**config.mk**
```make
export PLATFORM = asap7
export DESIGN_NAME = seg_serial_rx
export DESIGN_NICKNAME = d
export VERILOG_FILES = /design/src/rtl/seg_serial_rx.sv
export SDC_FILE = /design/constraint.sdc
export NUM_CORES = 1
export LEC_CHECK = 0
export ABC_CLOCK_PERIOD_IN_PS = 630
export BUFFER_PORTS_ARGS = -buffer_cell BUFx2_ASAP7_75t_R
export CAP_MARGIN = 15
export CORE_MARGIN = 1.5
export CORE_UTILIZATION = 31
export CORNER = TC
export CTS_BUF_LIST = BUFx16f_ASAP7_75t_R
export CTS_CLUSTER_SIZE = 30
export DETAILED_ROUTE_END_ITERATION = 8
export GPL_TIMING_DRIVEN = 0
export PLACE_DENSITY = 0.58
export SYNTH_ARGS = -nofsm -noshare
export SYNTH_HDL_FRONTEND = slang
export SYNTH_SLANG_ARGS = --single-unit
```
**constraint.sdc**
```tcl
# times in ps, capacitances in fF
create_clock -name clk -period 630 [get_ports clk]
set_clock_uncertainty 5 [all_clocks]
set_input_delay 126 -clock clk [delete_from_list [all_inputs] [get_ports clk]]
set_output_delay 126 -clock clk [all_outputs]
set_load 3 [all_outputs]
```
**src/rtl/seg_serial_rx.sv**
```systemverilog
// seg_serial_rx: receive end of the 4-wire serial seven-segment display link.
// Oversamples SEGCLK/SEGCLR/SEGDT/SEGEN in clk, rebuilds each frame MSB-first
// and presents it in parallel with a one-cycle valid or error strobe.
module seg_serial_rx #(
    parameter int unsigned FRAME_BITS  = 64,
    parameter int unsigned SYNC_STAGES = 2
) (
    input  logic                          clk,
    input  logic                          rst,
    input  logic                          SEGCLK,
    input  logic                          SEGCLR,
    input  logic                          SEGDT,
    input  logic                          SEGEN,
    output logic [FRAME_BITS-1:0]         frame,
    output logic                          frame_valid,
    output logic                          frame_err,
    output logic [$clog2(FRAME_BITS):0]   bit_cnt,
    output logic                          busy
);

    localparam int unsigned CNT_W = $clog2(FRAME_BITS) + 1;
    localparam logic [CNT_W-1:0] CNT_FULL = CNT_W'(FRAME_BITS);
    localparam logic [CNT_W-1:0] CNT_OVER = CNT_W'(FRAME_BITS + 1);

    typedef enum logic [1:0] {
        ST_IDLE,
        ST_SHIFT,
        ST_FULL,
        ST_OVER
    } state_t;

    // Receive state is carried entirely by the bit count.
    function automatic state_t decode(input logic [CNT_W-1:0] cnt);
        if (cnt == '0)            return ST_IDLE;
        else if (cnt == CNT_FULL) return ST_FULL;
        else if (cnt == CNT_OVER) return ST_OVER;
        else                      return ST_SHIFT;
    endfunction

    logic [SYNC_STAGES-1:0] clk_sync;
    logic [SYNC_STAGES-1:0] clr_sync;
    logic [SYNC_STAGES-1:0] dt_sync;
    logic [SYNC_STAGES-1:0] en_sync;
    logic                   clk_prev;
    logic                   en_prev;
    logic [FRAME_BITS-1:0]  shreg;

    logic                   clk_s;
    logic                   clr_s;
    logic                   dt_s;
    logic                   en_s;
    logic                   clk_rise;
    logic                   en_rise;
    state_t                 state;

    logic [FRAME_BITS-1:0]  shreg_n;
    logic [FRAME_BITS-1:0]  frame_n;
    logic [CNT_W-1:0]       cnt_n;
    logic                   valid_n;
    logic                   err_n;

    assign clk_s    = clk_sync[SYNC_STAGES-1];
    assign clr_s    = clr_sync[SYNC_STAGES-1];
    assign dt_s     = dt_sync[SYNC_STAGES-1];
    assign en_s     = en_sync[SYNC_STAGES-1];
    assign clk_rise = clk_s & ~clk_prev;
    assign en_rise  = en_s & ~en_prev;
    assign state    = decode(bit_cnt);

    // Synchronizer chains and edge-history flops for the link pins.
    always_ff @(posedge clk or posedge rst) begin
        if (rst) begin
            clk_sync <= '0;
            clr_sync <= '0;
            dt_sync  <= '0;
            en_sync  <= '0;
            clk_prev <= 1'b0;
            en_prev  <= 1'b0;
        end else begin
            clk_sync <= {clk_sync[SYNC_STAGES-2:0], SEGCLK};
            clr_sync <= {clr_sync[SYNC_STAGES-2:0], SEGCLR};
            dt_sync  <= {dt_sync[SYNC_STAGES-2:0], SEGDT};
            en_sync  <= {en_sync[SYNC_STAGES-2:0], SEGEN};
            clk_prev <= clk_s;
            en_prev  <= en_s;
        end
    end

    // Next-state: clear beats latch beats shift; latch is judged on the post-shift count.
    always_comb begin
        shreg_n = shreg;
        frame_n = frame;
        cnt_n   = bit_cnt;
        valid_n = 1'b0;
        err_n   = 1'b0;
        if (!clr_s) begin
            cnt_n   = '0;
            shreg_n = '0;
        end else begin
            if (clk_rise) begin
                shreg_n = {shreg[FRAME_BITS-2:0], dt_s};
                if (state != ST_OVER) begin
                    cnt_n = bit_cnt + CNT_W'(1);
                end
            end
            if (en_rise) begin
                if (decode(cnt_n) == ST_FULL) begin
                    frame_n = shreg_n;
                    valid_n = 1'b1;
                end else begin
                    err_n = 1'b1;
                end
                cnt_n = '0;
            end
        end
    end

    // Receive state and registered outputs.
    always_ff @(posedge clk or posedge rst) begin
        if (rst) begin
            shreg       <= '0;
            frame       <= '0;
            bit_cnt     <= '0;
            frame_valid <= 1'b0;
            frame_err   <= 1'b0;
            busy        <= 1'b0;
        end else begin
            shreg       <= shreg_n;
            frame       <= frame_n;
            bit_cnt     <= cnt_n;
            frame_valid <= valid_n;
            frame_err   <= err_n;
            busy        <= (cnt_n != '0);
        end
    end

endmodule
```
==> results.json, run 1 <==
{
  "status": "finished, final reports clean",
  "cpMostUsedCell": "BUFx12f",
  "worstMarginPinSlew_ps": 117,
  "root_buffer": "BUFx16f",
  "slew_viol_final": 0,
  "postCtsSetupBuffers": 0,
  "ys_ff_latch": 148,
  "dpl.hpwl_um": 1470,
  "synth_cells": 576,
  "cts-buffers-inserted": 17,
  "path_cells": "OR2x2, OR5x1, XNOR2x1, OR5x2, BUFx12f, BUFx12f, AOI211x1, AO21x2",
  "dp_cells": 938,
  "power_density_nw_per_um2": 4460,
  "hp-class": "reg2reg",
  "cp_slowest_cell": "DFFASRHQNx1",
  "synth_compound_area_frac": 0.286,
  "min_period_over_period": 0.616,
  "drt_iter0_markers": 140,
  "clkSinkCount": 148,
  "start_util": 0.313,
  "grt_pass1_wl_um": 3310,
  "overflow": 0,
  "grt_max_degree": 60,
  "synth_area_leader_cell": "DFFASRHQNx1",
  "worstPathMaxFanout": 10,
  "viasPerCell": 6.48,
  "synthSimpleGateAreaFrac": 0.0764,
  "yosysTopAreaCellShare": 0.544,
  "r2r_cells": 8,
  "dieArea_um2": 451,
  "ir_drop_mv": 2.57,
  "antenna_cells": 0,
  "r2r_end": "frame[33]$_DFFE_PP0P_",
  "clkTransAtPathRegs_ps": 13,
  "critPathRequiredTime_ps": 664,
  "route.antenna.remaining_nets": 0,
  "cts_resized": 0,
  "final_cell_mix": "148 x DFFASRHQNx1, 148 x TIEHIx1, 128 x AOI211x1, 114 x BUFx2, 86 x INVx1",
  "track_usage": 0.0573,
  "grt_pass1_vias": 5887,
  "synth_xor_area_frac": 0.00792,
  "fin_nets": 829,
  "start_kind": "register",
  "drive_gt1_frac": 0.274,
  "yosys.cell_types.count": 27,
  "r2r_start": "bit_cnt[1]$_DFF_PP0_",
  "cap_violations": 0,
  "h-tree-depth": 4,
  "ff2ff_setup_slack_ps": 242,
  "fp.dieW_um": 21.2,
  "finalHoldViolCount": 0,
  "core_region_area_um2": 329,
  "max_freq_mhz": 2580,
  "hold_buffers": 0,
  "post_drt_wl_per_cell_um": 2.15,
  "cp-end-kind": "register",
  "slowest_delay_ps": 77,
  "ys_warn_count": 1,
  "syn-cell-area_um2": 103,
  "worstSetupStartpoint": "bit_cnt[1]$_DFF_PP0_",
  "worstPathArrival_ps": 422,
  "syn2layout_area_growth_pct": 23.1,
  "synth_comb_area_leader": "compound AO/OA/AOI/OAI gates",
  "drc_errors": 0,
  "pin_count": 80,
  "cts_tree": "built",
  "synth_area_leaders": "DFFASRHQNx1 54%, AOI211x1 22%, AND3x1 5.5%",
  "crit_end": "frame[33]$_DFFE_PP0P_",
  "path_class": "reg2reg",
  "cts_buffer_depth": 2,
  "gp_congestion": 0.519,
  "ys_seq_area_frac": 0.544,
  "finalSetupViolations": 0,
  "fin_crit_ps": 388,
  "slew_headroom": 0.636,
  "synth_area_per_cell_um2": 0.179,
  "rsz0062_at_grt": "no",
  "routed_wl_um": 2080,
  "die_h_um": 21.2,
  "finalNonFillerCells": 970,
  "tns_ps": 0,
  "power.leakage_nw": 87.0,
  "dr_total_vias": 6285,
  "yosys.area_share.adder": 0,
  "num_rows": 67,
  "dr.pass1.iters": 6,
  "io_buffers": 79,
  "clk_latency_ps": 61
}
## per-stage QoR
stage	utilization	worst slack (ps)	total power (W)	hold WS, ps	instance area [µm²]
final	0.385	242	0.000566	41.2	127
after global placement	0.362	-51.9	0.000237	41.9	119
after global routing	0.385	230	0.000586	42.7	127
after CTS	0.385	242	0.000572	41.7	127
after detailed placement	0.365	249	0.000239	42.3	120
after floorplan	-	97.9	0.000230	41.6	109
## worst max-delay path, delay by kind of cell, from the launching register on
| kind | cells | cell delay (ps) |
|---|---|---|
| AO/OA/AOI/OAI | 2 | 38 |
| buffers and inverters | 2 | 53 |
| XOR/XNOR | 1 | 27 |
| AND/OR/NAND/NOR | 3 | 158 |
| flip-flops | 1 | 77 |
## layout make-up
class | instances | area (µm²)
fillers | 1619 | 202
tie cells | 148 | 6.47
flip-flops and latches | 148 | 56.1
clock buffers | 17 | 5.45
well taps | 134 | 3.91
inverters | 86 | 3.81
clock inverters | 15 | 1.36
plain buffers | 49 | 5.03
repair buffers | 81 | 6.63
multi-input cells | 292 | 38.1
## state kept, by name, summed over array words and instances, names as in the netlist
name	count
en_prev	1
dt_sync	2
en_sync	2
frame	64
clr_sync	2
frame_err	1
clk_sync	2
frame_valid	1
busy	1
clk_prev	1
bit_cnt	7
shreg	64
## worst min path at each step
stage	end	from	cells after the start
6_report	en_sync[1]$_DFF_PP0_	en_sync[0]$_DFF_PP0_	1
5_1_grt	en_sync[1]$_DFF_PP0_	en_sync[0]$_DFF_PP0_	1
4_1_cts	en_sync[1]$_DFF_PP0_	en_sync[0]$_DFF_PP0_	1
3_5_place_dp	clr_sync[1]$_DFF_PP0_	clr_sync[0]$_DFF_PP0_	1
3_3_place_gp	en_sync[1]$_DFF_PP0_	en_sync[0]$_DFF_PP0_	1
2_1_floorplan	clk_sync[1]$_DFF_PP0_	clk_sync[0]$_DFF_PP0_	1
## per-layer routing
layer	vias up	GRT usage	routed length [µm]
M3	247	0.107	985
M6	0	0	0
M7	-	0	0
M5	0	0.0136	40
M2	3618	0.137	894
M1	2365	-	-
M4	55	0.0239	160
## report_power, final
group          internal (W)  switching, W
clock              0.000196      0.000135
sequential         0.000178    0.00000807
combinational     0.0000139     0.0000351
total              0.000388      0.000178
## cell families after synthesis
family                 after synthesis
AO/OA/AOI/OAI                      199
XOR/XNOR                             5
buffers and inverters              135
flip-flops                         148
other                                1
AND/OR/NAND/NOR                     88
## Yosys cell counts
| cell type | n |
|---|---|
| OR5x2 | 1 |
| AND2x2 | 6 |
| XNOR2x2 | 4 |
| BUFx4f | 5 |
| OR3x1 | 6 |
| NAND2x1 | 1 |
| XNOR2x1 | 1 |
| OR4x1 | 1 |
| BUFx2 | 35 |
| AO21x2 | 50 |
| DFFASRHQNx1 | 148 |
| TIEHIx1 | 1 |
| AND3x1 | 65 |
| AND4x1 | 2 |
| AOI21x1 | 1 |
| OA211x2 | 1 |
| OR2x2 | 2 |
| BUFx3 | 2 |
| NOR2x1 | 1 |
| AOI211x1 | 128 |
| OA21x2 | 3 |
| OR5x1 | 1 |
| BUFx12f | 6 |
| INVx1 | 86 |
| BUFx6f | 1 |
| AND5x1 | 2 |
| AO21x1 | 16 |
No activity file was read; power rests on OpenSTA's default activity.
==> run 2, diff against run 1 <==
--- a/config.mk
+++ b/config.mk
@@ -5,7 +5,7 @@
 export SDC_FILE = /design/constraint.sdc
 export NUM_CORES = 1
 export LEC_CHECK = 0
-export ABC_CLOCK_PERIOD_IN_PS = 630
+export ABC_CLOCK_PERIOD_IN_PS = 330
 export BUFFER_PORTS_ARGS = -buffer_cell BUFx2_ASAP7_75t_R
 export CAP_MARGIN = 15
 export CORE_MARGIN = 1.5
@@ -15,7 +15,7 @@
 export CTS_CLUSTER_SIZE = 30
 export DETAILED_ROUTE_END_ITERATION = 8
 export GPL_TIMING_DRIVEN = 0
-export PLACE_DENSITY = 0.58
+export PLACE_DENSITY = 0.6
 export SYNTH_ARGS = -nofsm -noshare
 export SYNTH_HDL_FRONTEND = slang
 export SYNTH_SLANG_ARGS = --single-unit
==> constraint.sdc (replaced) <==
# times in ps, capacitances in fF
create_clock -name clk -period 330 [get_ports clk]
set_clock_uncertainty 5 [all_clocks]
set_input_delay 66 -clock clk [delete_from_list [all_inputs] [get_ports clk]]
set_output_delay 66 -clock clk [all_outputs]
set_load 3 [all_outputs]
==> results.json, run 2 (same netlist as run 1, synthesis figures left out) <==
{
  "dpl.hpwl_um": 1440,
  "power.leakage_nw": 90.8,
  "status": "finished with violations",
  "clkSinkCount": 148,
  "drt_iter0_markers": 155,
  "r2r_end": "frame[33]$_DFFE_PP0P_",
  "wl_m3_um": 1020,
  "fin_crit_ps": 377,
  "track_usage": 0.0573,
  "finalSetupViolations": 65,
  "final_cell_mix": "148 x DFFASRHQNx1, 148 x TIEHIx1, 128 x AOI211x1, 118 x BUFx2, 84 x INVx1",
  "route.antenna.remaining_nets": 0,
  "fin_area_um2": 128,
  "grt_pass1_wl_um": 3340,
  "h-tree-depth": 4,
  "finalHoldViolCount": 0,
  "r2r_start": "bit_cnt[2]$_DFF_PP0_",
  "overflow": 0,
  "grt_pass1_vias": 6036,
  "cts_tree": "built",
  "critPathRequiredTime_ps": 365,
  "fin_nets": 840,
  "wl_m2_um": 876,
  "clk_latency_ps": 61,
  "die_h_um": 21.2,
  "start_util": 0.313,
  "worstPathMaxFanout": 10,
  "root_buffer": "BUFx16f",
  "r2r_cells": 8,
  "ff2ff_setup_slack_ps": -47,
  "slew_headroom": 0.628,
  "cap_violations": 0,
  "core_region_area_um2": 329,
  "clkTransAtPathRegs_ps": 14,
  "max_freq_mhz": 2650,
  "power_density_nw_per_um2": 8300,
  "io_buffers": 79,
  "syn2layout_area_growth_pct": 24.6,
  "dr.pass1.iters": 4,
  "drive_gt1_frac": 0.287,
  "finalWorstSetupSlack_ps": -46.8,
  "cp-end-kind": "register",
  "hp-class": "in2async",
  "grt_max_degree": 56,
  "routed_wl_um": 2070,
  "drc_errors": 0,
  "cts_buffer_depth": 2,
  "cts-buffers-inserted": 17,
  "min_period_over_period": 1.14,
  "num_rows": 67,
  "final_core_util": 0.390,
  "viasPerCell": 6.50,
  "postPlaceCellArea_um2": 120,
  "worstMarginPinSlew_ps": 119,
  "fp.dieW_um": 21.2,
  "pin_count": 80,
  "dieArea_um2": 451,
  "path_class": "reg2reg",
  "violations": "negative setup slack",
  "antenna_cells": 0,
  "post_drt_wl_per_cell_um": 2.11,
  "reg_top3": "frame: 64 flops, shreg: 64 flops, bit_cnt: 7 flops",
  "worstPathArrival_ps": 411,
  "dr_wl_m4_um": 125,
  "rsz0062_at_grt": "yes",
  "dr_total_vias": 6373,
  "ir_drop_mv": 5.10,
  "slew_viol_final": 0,
  "start_kind": "register",
  "nFillCells": 1620,
  "gp_congestion": 0.511
}
run 2: metal layers:
layer,part of all wire,global-route usage
M2,0.42,0.135
M3,0.49,0.111
M4,0.060,0.0203
M5,0.023,0.0143
M6,0,0
M7,0,0
run 2: power breakdown:
group	leakage, nW	internal, W	total [W]	switching, W
Combinational	58.9	0.0000272	0.0000944	0.0000671
Clock	9.92	0.000369	0.000615	0.000246
Sequential	21.9	0.000341	0.000356	0.0000154
Total	90.8	0.000736	0.00107	0.000329
run 2: per-stage QoR:
stage                     setup WS (ps)  hold slack [ps]  power, W  setup TNS (ps)  std cells
final                             -46.8             17.4   0.00107           -2538        981
after global routing              -60.6             15.4   0.00110           -3330        981
after CTS                         -46.5             14.1   0.00108           -2587        980
after detailed placement          -44.8             42.0  0.000456           -2314        938
after global placement            -42.4             42.0  0.000452           -4201        936
after floorplan                   -19.7             41.6  0.000438           -1040        723
run 2: timing repair:
item | 4_1_cts | 5_1_grt
hold endpoints to repair | 4 | 0
cloned | 1 | 0
pin swaps | 12 | 1
setup endpoints to repair | 65 | 65
hold buffers | 4 | 0
setup buffers | 5 | 1
gates resized for setup | 11 | 0
run 2: worst max-delay path: stages, from the launching register on:
cell,delay (ps)
DFFASRHQNx1,74
OR3x1,38
OR5x1,55
XNOR2x1,26
OR5x2,57
BUFx12f,27
BUFx12f,24
AOI211x1,18
AO21x2,21
run 2: final cells by class:
type	count	area, µm²	share of cell area
clock buffer	17	5.45	0.0425
multi-input combinational	292	38.3	0.298
buffer	49	5.38	0.0419
timing repair buffer	92	7.80	0.0607
clock inverter	15	1.14	0.00886
sequential	148	56.1	0.437
tap	134	3.91	0.0304
tie	148	6.47	0.0504
inverter	86	3.85	0.0300
run 2: worst max-delay path by stage:
stage                     slack, ps  cells after the start             startpoint                    end
after floorplan                 -20                      8   bit_cnt[2]$_DFF_PP0_  frame[11]$_DFFE_PP0P_
after global placement          -42                      8   bit_cnt[1]$_DFF_PP0_  frame[33]$_DFFE_PP0P_
after detailed placement        -45                      8  clk_sync[1]$_DFF_PP0_  frame[33]$_DFFE_PP0P_
after CTS                       -46                      8   bit_cnt[2]$_DFF_PP0_  frame[33]$_DFFE_PP0P_
after global routing            -61                      8   bit_cnt[2]$_DFF_PP0_  frame[33]$_DFFE_PP0P_
final                           -47                      8   bit_cnt[2]$_DFF_PP0_  frame[33]$_DFFE_PP0P_
